<file path="src/rtl/brick_pkg.sv">
// Shared constants, FSM state encoding and brick-index helper for the brick field.
// The optional combo scoring feature is enabled by defining BRICK_COMBO_EN.
package brick_pkg;

  localparam int DEF_ROWS    = 7;
  localparam int DEF_COLS    = 16;
  localparam int DEF_BRICK_W = 2;
  localparam int DEF_HP_W    = 2;
  localparam int DEF_INIT_HP = 1;
  localparam int DEF_SCORE_W = 10;

  localparam logic [0:0] ST_PLAY  = 1'b0;
  localparam logic [0:0] ST_CLEAR = 1'b1;

  typedef enum logic [0:0] {
    PLAY  = ST_PLAY,
    CLEAR = ST_CLEAR
  } state_e;

  // Bricks are numbered row-major, one index per BRICK_W-wide group of columns.
  function automatic int brick_index(input int row, input int col,
                                     input int cols, input int brick_w);
    return row * (cols / brick_w) + col / brick_w;
  endfunction

endpackage

</file>
<file path="src/rtl/brick_cell.sv">
// One brick: a hit-point counter that reloads on level start and counts down on hits.
module brick_cell
  import brick_pkg::*;
#(
  parameter int HP_W    = DEF_HP_W,
  parameter int INIT_HP = DEF_INIT_HP
) (
  input  logic            clock,
  input  logic            reset,
  input  logic            i_load,
  input  logic            i_dec,
  output logic [HP_W-1:0] o_hp,
  output logic            o_alive
);

  logic [HP_W-1:0] r_hp;

  // Hit-point counter: reload wins over decrement; a dead brick never wraps.
  always_ff @(posedge clock or negedge reset) begin
    if (!reset) begin
      r_hp <= HP_W'(INIT_HP);
    end else if (i_load) begin
      r_hp <= HP_W'(INIT_HP);
    end else if (i_dec && (r_hp != {HP_W{1'b0}})) begin
      r_hp <= r_hp - HP_W'(1);
    end
  end

  assign o_hp    = r_hp;
  assign o_alive = (r_hp != {HP_W{1'b0}});

endmodule

</file>
<file path="src/rtl/brick_field.sv">
// Brick field: per-brick hit points, score, remaining count and PLAY/CLEAR level FSM.
// Define BRICK_COMBO_EN to enable the 2-bit combo multiplier cleared by paddle hits.
module brick_field
  import brick_pkg::*;
#(
  parameter int ROWS    = DEF_ROWS,
  parameter int COLS    = DEF_COLS,
  parameter int BRICK_W = DEF_BRICK_W,
  parameter int HP_W    = DEF_HP_W,
  parameter int INIT_HP = DEF_INIT_HP,
  parameter int SCORE_W = DEF_SCORE_W
) (
  input  logic                                          clock,
  input  logic                                          reset,
  input  logic                                          ball_valid,
  input  logic [3:0]                                    ball_row,
  input  logic [3:0]                                    ball_col,
  input  logic                                          paddle_hit,
  input  logic                                          new_level,
  output logic [ROWS*COLS/BRICK_W-1:0]                  bricks,
  output logic [SCORE_W-1:0]                            score,
  output logic [$clog2(ROWS*COLS/BRICK_W+1)-1:0]        remaining,
  output logic                                          hit,
  output logic [$clog2(ROWS*COLS/BRICK_W)-1:0]          hit_index,
  output logic                                          cleared
);

  localparam int NB    = ROWS * COLS / BRICK_W;
  localparam int IDX_W = $clog2(NB);
  localparam int REM_W = $clog2(NB + 1);
  localparam logic [REM_W-1:0] NB_CNT = REM_W'(NB);

  state_e              r_state;
  logic [SCORE_W-1:0]  r_score;
  logic [REM_W-1:0]    r_remaining;
  logic                r_hit;
  logic [IDX_W-1:0]    r_hit_index;
  logic                r_cleared;

  logic [HP_W-1:0]     w_hp [NB];
  logic [NB-1:0]       w_alive;
  logic                w_in_field;
  logic                w_hit_valid;
  logic                w_kill;
  logic [IDX_W-1:0]    w_idx;
  logic [SCORE_W:0]    w_points;
  logic [SCORE_W:0]    w_sum;

`ifdef BRICK_COMBO_EN
  logic [1:0]          r_combo;
`else
  logic                w_unused_paddle;
  assign w_unused_paddle = paddle_hit;
`endif

  for (genvar g = 0; g < NB; g++) begin : g_cell
    brick_cell #(
      .HP_W    (HP_W),
      .INIT_HP (INIT_HP)
    ) u_cell (
      .clock   (clock),
      .reset   (reset),
      .i_load  (new_level),
      .i_dec   (w_hit_valid && (w_idx == IDX_W'(g))),
      .o_hp    (w_hp[g]),
      .o_alive (w_alive[g])
    );
  end

  // Hit qualification: new_level and the CLEAR state both suppress hits.
  always_comb begin
    w_in_field  = (32'(ball_row) < ROWS) && (32'(ball_col) < COLS);
    w_idx       = IDX_W'(brick_index(int'(ball_row), int'(ball_col), COLS, BRICK_W));
    w_hit_valid = 1'b0;
    w_kill      = 1'b0;
    if ((r_state == PLAY) && ball_valid && w_in_field && !new_level) begin
      w_hit_valid = w_alive[w_idx];
      w_kill      = w_alive[w_idx] && (w_hp[w_idx] == HP_W'(1));
    end else begin
      w_hit_valid = 1'b0;
      w_kill      = 1'b0;
    end
`ifdef BRICK_COMBO_EN
    w_points = (SCORE_W + 1)'(1) << r_combo;
`else
    w_points = (SCORE_W + 1)'(1);
`endif
    w_sum = {1'b0, r_score} + w_points;
  end

  // Level FSM, remaining count and registered hit reporting.
  always_ff @(posedge clock or negedge reset) begin
    if (!reset) begin
      r_state     <= PLAY;
      r_remaining <= NB_CNT;
      r_score     <= {SCORE_W{1'b0}};
      r_hit       <= 1'b0;
      r_hit_index <= {IDX_W{1'b0}};
      r_cleared   <= 1'b0;
    end else begin
      r_hit     <= w_hit_valid;
      r_cleared <= 1'b0;
      if (w_hit_valid) begin
        r_hit_index <= w_idx;
        r_score     <= w_sum[SCORE_W] ? {SCORE_W{1'b1}} : w_sum[SCORE_W-1:0];
      end
      if (new_level) begin
        r_state     <= PLAY;
        r_remaining <= NB_CNT;
      end else if (w_kill) begin
        r_remaining <= r_remaining - REM_W'(1);
        if (r_remaining == REM_W'(1)) begin
          r_state   <= CLEAR;
          r_cleared <= 1'b1;
        end
      end
    end
  end

`ifdef BRICK_COMBO_EN
  // Combo multiplier: the current hit scores at the old value before any clear.
  always_ff @(posedge clock or negedge reset) begin
    if (!reset) begin
      r_combo <= 2'd0;
    end else if (paddle_hit || new_level) begin
      r_combo <= 2'd0;
    end else if (w_hit_valid && (r_combo != 2'd3)) begin
      r_combo <= r_combo + 2'd1;
    end
  end
`endif

  assign bricks    = w_alive;
  assign score     = r_score;
  assign remaining = r_remaining;
  assign hit       = r_hit;
  assign hit_index = r_hit_index;
  assign cleared   = r_cleared;

endmodule

</file>
<file path="config.mk">
export PLATFORM = asap7
export DESIGN_NAME = brick_field
export DESIGN_NICKNAME = d
export VERILOG_FILES = /design/src/rtl/brick_pkg.sv /design/src/rtl/brick_cell.sv /design/src/rtl/brick_field.sv
export SDC_FILE = /design/constraint.sdc
export NUM_CORES = 1
export LEC_CHECK = 0
export ABC_AREA = 1
export BUFFER_PORTS_ARGS = -buffer_cell BUFx2_ASAP7_75t_R
export CAP_MARGIN = 0
export CORE_UTILIZATION = 50
export CORNER = BC
export CTS_CLUSTER_SIZE = 14
export DETAILED_ROUTE_END_ITERATION = 7
export PLACE_DENSITY = 0.7
export SETUP_SLACK_MARGIN = 30.0
export SYNTH_ARGS = -nofsm -noshare
export SYNTH_HDL_FRONTEND = slang
export SYNTH_SLANG_ARGS = --single-unit
</file>
<file path="constraint.sdc">
# times in ps, capacitances in fF
create_clock -name clock -period 305 [get_ports clock]
set_clock_uncertainty 10 [all_clocks]
set_input_delay 45.75 -clock clock [delete_from_list [all_inputs] [get_ports clock]]
set_output_delay 45.75 -clock clock [all_outputs]
set_load 5 [all_outputs]
</file>
==> flow_summary.yaml, run 1 <==
status:
  outcome: "finished clean"
yosys:
  synth_seq_cells: 137
  synth_cell_types: 30
  ys_async_sr_fraction_pct: 100
  syn_area_sq_um: 181
  synth-main-ff-cell: "DFFASRHQNx1"
  synth_cells: 1550
  avgSynthCellArea_sq_um: 0.117
  yosysWarnings: 1
  yosysSeqAreaShare_pct: 28.7
drt:
  drt_wl_total_mm: 4.03
  drt_first_pass_iters: 3
  vias_per_cell: 7.12
  post_drt_wl_per_cell_microns: 2.13
  drt-initial-drc-count: 245
  post-route-drc-count: 0
  num_vias: 13500
  ant_nets: 0
setup_path:
  max_stage_delay_ps: 56
  path_class: "register to register"
  reg2reg_depth: 11
  worstPathCellList: "NAND2x1 > NAND2x1 > AND2x2 > AOI21x1 > NOR2x1 > AOI21x1 > NOR2x1 > AOI21x1 > BUFx6f > AOI21x1 > OAI21x1"
  crit_required_ps: 343
  endpoint_kind: "register"
  r2r_end: "g_cell[11].u_cell.o_hp[0]"
  crit_path_start: "g_cell[46].u_cell.o_hp[1]"
  regToRegSetupSlack_ps: 37
  cp-start-kind: "register"
  critPathArrivalTime_ps: 306
  crit_fanout: 22
  crit_top_cell: "AOI21x1"
  reg2reg_from: "g_cell[46].u_cell.o_hp[1]"
  slowest_stage: "DFFASRHQNx1"
floorplanning:
  fp-row-count: 70
  io_pins: 93
  dieHeight_microns: 21.0
  core_sq_um: 358
  dieArea_sq_um: 441
  start_util_pct: 50.4
  die_w_microns: 21.0
cells_and_area:
  final_common_cell: "INVx1"
  fin_area_sq_um: 199
  final_nets: 1749
  fillers: 1995
  antennaDiodeCount: 0
  drive_above_1_share_pct: 14.6
  area_growth_pct: 10.3
  final_cell_mix: "INVx1, OAI21x1, NAND2x1"
clock_network:
  cts_tree: "done"
  cts_setup_buffers: 0
  clock_latency_ps: 65
  clk_pin_slew_worst_paths_ps: 12
  cts_inserted_buffers: 17
  numClockSinks: 137
  htreeDepth: 4
  root_buffer: "BUFx4"
  cts.path.max_buffers: 2
grt:
  grt_max_degree: 71
  grt_pass1_wl_mm: 6.35
  grt_overflow: 0
  grt_pass1_vias: 12300
  gr-usage-all-layers_pct: 11.4
sta:
  fmax_mhz: 3730
  hold_viol: 0
  finalCritPeriodShare_pct: 87.9
  tightestPinTransition_ps: 235
  slew_headroom_pct: 26.6
  setup_viol: 0
  period_needed_ps: 268
  slew_violations: 0
  rsz0062_at_grt: "no"
  setup_tns_ps: 0
pwr:
  pwr_density_cell_nw_per_um2: 9030
  vdd_ir_drop_max_mv: 3.72
  p_leak_uw: 0.110
flow_run:
  cap_violations: 0
place:
  placed_cell_area_sq_um: 194
  io_buffers: 90
  post-dp-hpwl_mm: 3.05
  routabilityCongestion: 0.599
worst_hold_path:
  hp-class: "primary input to async pin"
flip-flops by register name, summed over array words and instances (netlist names):
register	count
cleared	1
g_cell.u_cell.o_hp	112
hit	1
hit_index	6
r_state	1
remaining	6
score	10
logic make-up after synthesis:
logic type                share of synthesized area, %
xor gates and xnor gates                         0.533
AOI/OAI and AO/OA                                 34.4
DFF                                               28.7
buffers and inverters                             14.6
other                                           0.0242
and+or+nand+nor                                   21.7
layer usage:
layer | global-route usage (%) | routed length [microns] | vias to the layer above
M1 | - | - | 5102
M6 | 0 | 0 | 0
M3 | 24.1 | 2080 | 781
M5 | 2.13 | 80 | 0
M4 | 2.54 | 430 | 81
M2 | 26.7 | 1440 | 7487
M7 | 0 | 0 | -
area by class of cell:
class,instances,area [sq um],share of cell area (%)
well taps,140,4.08,2.05
repair buffers,180,16.9,8.50
inverters,287,12.7,6.36
clock inverters,9,0.714,0.359
multi-input cells,976,102,51.4
flip-flops and latches,137,51.9,26.1
tie cells,137,5.99,3.01
clock buffers,23,4.59,2.31
worst max-delay path by stage:
stage	to	slack [ps]	depth (start not counted)
2_1_floorplan	g_cell[32].u_cell.o_hp[0]	41	13
3_5_place_dp	g_cell[6].u_cell.o_hp[0]	0.3	12
4_1_cts	g_cell[10].u_cell.o_hp[0]	42	11
5_1_grt	g_cell[10].u_cell.o_hp[0]	31	11
3_3_place_gp	g_cell[11].u_cell.o_hp[0]	3	12
6_report	g_cell[11].u_cell.o_hp[0]	37	11
worst max-delay path, delay by kind of cell (launching register included):
kind	cells	cell delay, ps
simple gates	5	77
compound gates	5	70
flops	1	56
buf+inv	1	29
cells in the mapped netlist (2+ instances only):
| library cell | instances | area share, % |
|---|---|---|
| INVx2 | 3 | 0.097 |
| NOR2x2 | 4 | 0.32 |
| BUFx2 | 96 | 3.9 |
| BUFx6f | 22 | 1.8 |
| NAND2x1 | 209 | 10 |
| INVx1 | 283 | 6.9 |
| AND4x1 | 2 | 0.11 |
| OA21x2 | 8 | 0.45 |
| OR2x2 | 7 | 0.34 |
| AOI21x1 | 203 | 13 |
| BUFx12f | 3 | 0.44 |
| NOR2x1 | 146 | 7.1 |
| BUFx4 | 4 | 0.23 |
| AND2x2 | 13 | 0.63 |
| BUFx5 | 2 | 0.13 |
| AOI22x1 | 31 | 2.5 |
| OAI21x1 | 252 | 16 |
| OAI22x1 | 16 | 1.3 |
| BUFx3 | 17 | 0.82 |
| AND3x1 | 60 | 2.9 |
| XOR2x2 | 5 | 0.44 |
| AO21x1 | 16 | 0.77 |
| BUFx4f | 5 | 0.32 |
| DFFASRHQNx1 | 137 | 29 |
report_power, final:
part,total [uW],internal [uW],switching [uW]
Sequential,537,516,20.3
Combinational,533,183,349
Clock,730,435,294
what timing repair did:
item                                    4_1_cts  5_1_grt
hold buffers                                  3        0
endpoints found under the setup margin        0        0
hold endpoints to repair                     13        0
resized for setup                             0        0
per-stage QoR:
| stage | hold slack, ps | instances | utilization [%] | power (uW) | setup WS, ps |
|---|---|---|---|---|---|
| after floorplan | 9.96 | 1686 | - | 968 | 40.7 |
| after global placement | 29.3 | 1854 | 54.1 | 1070 | 2.91 |
| after detailed placement | 30.0 | 1854 | 54.1 | 1080 | 0.329 |
| after CTS | 3.85 | 1889 | 55.6 | 1800 | 41.9 |
| after global routing | 3.39 | 1889 | 55.6 | 1850 | 30.8 |
| final | 5.12 | 1889 | 55.6 | 1800 | 36.8 |
No activity file was read; power rests on OpenSTA's default activity.
==> run 2, diff against run 1 <==
ABC_AREA = not set   (was 1)
==> flow_summary.yaml, run 2 <==
place:
  io_buffers: 90
  routabilityCongestion: 0.645
  dp_slack_ps: -14.9
  post-dp-hpwl_mm: 2.87
  placed_cell_area_sq_um: 155
pwr:
  p_total_uw: 1570
  p_comb_share_pct: 22.1
  power.internal_uw: 1030
  pwr-share-clk_pct: 44.8
  vdd_ir_drop_max_mv: 3.99
  seq_power_share_pct: 33.0
  pwr_density_cell_nw_per_um2: 9590
  p_leak_uw: 0.0959
  netSwitchingFraction_pct: 34.0
  switchingPower_uw: 534
yosys:
  synth_top_area_cell: "DFFASRHQNx1"
  yosysMostFrequentCell: "NAND2x1"
  synth_cell_types: 38
  synth_seq_cells: 137
  synth-main-ff-cell: "DFFASRHQNx1"
  synth_commonest_cells: "NAND2x1, INVx1, DFFASRHQNx1"
  synth.area.top_cells: "DFFASRHQNx1, NAND2x1, OR5x1"
  yosys.area.top_type_share_pct: 36.1
  syn_area_sq_um: 144
  ys_async_sr_fraction_pct: 100
  avgSynthCellArea_sq_um: 0.124
  yosysSeqAreaShare_pct: 36.1
  synth_cells: 1163
  yosysWarnings: 1
setup_path:
  max_stage_delay_ps: 49
  slowest_stage: "DFFASRHQNx1"
  endpoint_kind: "register"
  worstPathCellList: "NAND2x1 > OA211x2 > OR3x1 > AND5x1 > OR4x2 > NOR2x2 > BUFx4f > BUFx12f > OR5x1 > AND3x1"
  crit_fanout: 27
  cp-start-kind: "register"
  crit_required_ps: 344
  critPathArrivalTime_ps: 323
  path_class: "register to register"
sta:
  period_needed_ps: 285
  fmax_mhz: 3510
  slew_headroom_pct: 55.5
  setup_viol: 0
  hold_viol: 0
  finalCritPeriodShare_pct: 93.4
  slew_violations: 0
  worst_slack_ps: 20.1
  setup_tns_ps: 0
  tightestPinTransition_ps: 142
  rsz0062_at_grt: "yes"
worst_hold_path:
  hp-class: "primary input to async pin"
grt:
  grt_max_degree: 63
  gr-usage-all-layers_pct: 13.5
  grt_pass1_wl_mm: 6.06
  grt_pass1_vias: 10600
  grt_overflow: 0
floorplanning:
  fp-row-count: 62
  dieArea_sq_um: 359
  start_util_pct: 50.8
  core_sq_um: 283
  dieHeight_microns: 19.0
  die_w_microns: 19.0
  io_pins: 93
drt:
  drt_first_pass_iters: 4
  post_drt_wl_per_cell_microns: 2.73
  drt_wl_total_mm: 4.06
  vias_per_cell: 8.34
  drt-initial-drc-count: 393
  ant_nets: 0
  post-route-drc-count: 0
  num_vias: 12400
cells_and_area:
  fin_area_sq_um: 164
  fillers: 1603
  drive_above_1_share_pct: 29.6
  final_nets: 1364
  multiInputGateArea_sq_um: 73.7
  antennaDiodeCount: 0
  largest_reg_flops: 112
  final_cell_mix: "NAND2x1, INVx1, DFFASRHQNx1, TIEHIx1, AO21x1"
  seq_area_sq_um: 51.9
  area_growth_pct: 13.8
  final_common_cell: "NAND2x1"
clock_network:
  cts.path.max_buffers: 2
  htreeDepth: 4
  root_buffer: "BUFx4"
  clock_latency_ps: 64
  clk_pin_slew_worst_paths_ps: 13
  cts_tree: "done"
  numClockSinks: 137
  cts_inserted_buffers: 17
flow_run:
  cap_violations: 0
status:
  outcome: "finished clean"
[run 2: cell types whose count changed after synthesis, sizes merged, moves of 36 or more]
cell,delta
OAI21,-250
AOI21,-194
INV,-146
NOR2,-119
AO21,+97
OR5,+97
OA211,+72
NAND2,-64
AND3,+42
AND2,+36
[run 2: timing repair]
item                                    CTS  global route
endpoints found under the hold margin    27             0
setup buffers                            14             4
pin swaps                                 0             4
hold buffers                              3             0
endpoints found under the setup margin  107           120
gates resized for setup                   1            15
cloned                                    0             0
[run 2: power by group through the flow]
| stage | registers (uW) | clock network, uW | logic (uW) |
|---|---|---|---|
| finish | 518 | 703 | 347 |
| global route | 519 | 725 | 358 |
| CTS | 519 | 705 | 332 |
| detailed placement | 530 | 0 | 330 |
| global placement | 529 | 0 | 329 |
| floorplan | 528 | 0 | 255 |
[run 2: per-stage QoR]
step,hold WS (ps),instances,util (%)
3_3_place_gp,31.9,1435,54.9
5_1_grt,1.34,1487,57.8
3_5_place_dp,32.2,1435,54.9
4_1_cts,2.86,1483,57.2
6_report,2.72,1487,57.8
2_1_floorplan,9.96,1299,-
[run 2: critical path, delay by kind of cell (launching register included)]
| family | cells | cell delay, ps |
|---|---|---|
| AND/OR/NAND/NOR | 7 | 137 |
| flip-flops | 1 | 49 |
| buffers and inverters | 2 | 40 |
| AO/OA/AOI/OAI | 1 | 26 |
[run 2: area by class of cell]
class	count	area share, %
Clock buffer	22	2.60
Sequential cell	137	31.8
Timing Repair Buffer	187	10.4
Tap cell	124	2.21
Tie cell	137	3.66
Multi-Input combinational cell	730	45.0
Clock inverter	9	0.472
Inverter	141	3.86
[run 2: final timing paths]
check	end	depth (start not counted)	slack, ps	start
hold / removal	g_cell[17].u_cell.o_hp[1]	4	3	reset
max in group asynchronous	g_cell[40].u_cell.o_hp[0]	4	190	reset
setup reg to reg	g_cell[30].u_cell.o_hp[1]	10	20	g_cell[22].u_cell.o_hp[1]
hold reg to reg	score[9]	1	33	score[9]
min in group clock	hit_index[5]	3	10	ball_row[2]
setup / recovery	g_cell[30].u_cell.o_hp[1]	10	20	g_cell[22].u_cell.o_hp[1]
[run 2: kinds of logic after synthesis]
logic type	after synthesis	synth area share, %
AND/OR/NAND/NOR	483	32.2
other	1	0.0304
flip-flops	137	36.1
AO/OA/AOI/OAI	244	18.3
buffers and inverters	295	13.0
XOR/XNOR	3	0.335
[run 2: routing by layer]
metal	wire, microns	up-vias	GRT usage (%)
M1	-	4298	-
M2	1320	6820	31.5
M3	1980	1161	26.8
M4	635	122	4.49
M5	124	0	3.29
M6	0	0	0
M7	0	-	0
==> run 3, diff against run 2 <==
ABC_AREA = 1   (was not set)
CORE_MARGIN = 1.2   (was not set)
==> flow_summary.yaml, run 3 (synthesis gave the netlist of run 1 again) <==
grt:
  gr-usage-all-layers_pct: 11.1
  grt_pass1_wl_mm: 6.46
  grt_overflow: 0
  grt_max_degree: 85
  grt_pass1_vias: 12500
cells_and_area:
  fin_area_sq_um: 200
  utilization_pct: 56.6
  final_cell_mix: "INVx1, OAI21x1, NAND2x1"
  final_nets: 1760
  area_growth_pct: 10.7
  largest_reg_flops: 112
  antennaDiodeCount: 0
  drive_above_1_share_pct: 15.2
  final_common_cell: "INVx1"
floorplanning:
  io_pins: 93
  fp-row-count: 69
  start_util_pct: 51.2
  core_sq_um: 353
  dieArea_sq_um: 458
  dieHeight_microns: 21.4
  die_w_microns: 21.4
sta:
  slew_violations: 0
  fmax_mhz: 3740
  slew_headroom_pct: 22.1
  period_needed_ps: 267
  tightestPinTransition_ps: 249
  finalCritPeriodShare_pct: 87.7
  setup_viol: 0
  whs_ps: 2.80
  hold_viol: 0
  rsz0062_at_grt: "no"
  setup_tns_ps: 0
clock_network:
  clk_pin_slew_worst_paths_ps: 13
  cts_inserted_buffers: 17
  htreeDepth: 4
  cts_hold_buf: 3
  clock_latency_ps: 65
  cts.path.max_buffers: 2
  cts_setup_buffers: 0
  root_buffer: "BUFx4"
  numClockSinks: 137
  cts_tree: "done"
  cts_resized: 0
place:
  io_buffers: 90
  routabilityCongestion: 0.579
  post-dp-hpwl_mm: 3.11
  placed_cell_area_sq_um: 194
setup_path:
  crit_fanout: 17
  reg2reg_from: "g_cell[46].u_cell.o_hp[1]"
  path_class: "register to register"
  endpoint_kind: "register"
  crit_required_ps: 342
  crit_path_start: "g_cell[46].u_cell.o_hp[1]"
  cp-start-kind: "register"
  critPathArrivalTime_ps: 305
  reg2reg_depth: 11
pwr:
  vdd_ir_drop_max_mv: 5.07
  pwr_density_cell_nw_per_um2: 9020
  p_leak_uw: 0.111
  p_total_uw: 1800
drt:
  drt-initial-drc-count: 217
  wl_m2_mm: 1.47
  m4_length_microns: 460
  vias_per_cell: 7.10
  drt_first_pass_iters: 4
  post_drt_wl_per_cell_microns: 2.16
  ant_nets: 0
  num_vias: 13500
  drt_wl_total_mm: 4.09
  dr_wl_m3_mm: 2.08
  post-route-drc-count: 0
flow_run:
  cap_violations: 0
worst_hold_path:
  hp-class: "primary input to async pin"
status:
  outcome: "finished clean"
run 3: per-stage QoR:
| step | instances | setup slack [ps] |
|---|---|---|
| finish | 1898 | 37.6 |
| global route | 1898 | 34.2 |
| CTS | 1898 | 43.7 |
| detailed placement | 1863 | 2.50 |
| global placement | 1863 | 3.11 |
| floorplan | 1686 | 40.7 |
run 3: worst paths after layout:
path | end | slack [ps]
max in group asynchronous | g_cell[18].u_cell.o_hp[0] | 195
min in group clock | hit_index[5] | 9
hold / removal | g_cell[3].u_cell.o_hp[0] | 3
setup reg to reg | g_cell[15].u_cell.o_hp[0] | 38
setup / recovery | g_cell[15].u_cell.o_hp[0] | 38
hold reg to reg | r_state | 30
run 3: routing by layer:
metal	share of wire, %	GRT usage, %	vias up
M1	-	-	5124
M2	36	26.0	7466
M3	51	23.1	809
M4	11	2.43	83
M5	1.9	2.10	2
M6	0	0	0
M7	0	0	-
run 3: area by class of cell:
type	instances	area, sq um
tie	137	5.99
timing repair buffer	191	17.8
clock buffer	24	4.61
clock inverter	8	0.685
fill	1977	153
multi-input combinational	976	102
tap	138	4.02
inverter	287	12.7
sequential	137	51.9
run 3: worst max-delay path: stages (launching register included):
cell	delay, ps
DFFASRHQNx1	56
NAND2x1	23
NAND2x1	11
AND2x2	17
AOI21x1	9
NOR2x1	15
AOI21x1	14
NOR2x1	11
AOI21x1	23
BUFx6f	24
AOI21x1	12
OAI21x1	13
run 3: power breakdown:
part	total, uW	switching [uW]	internal, uW
Clock	725	293	431
Sequential	537	20.4	516
Combinational	543	352	191
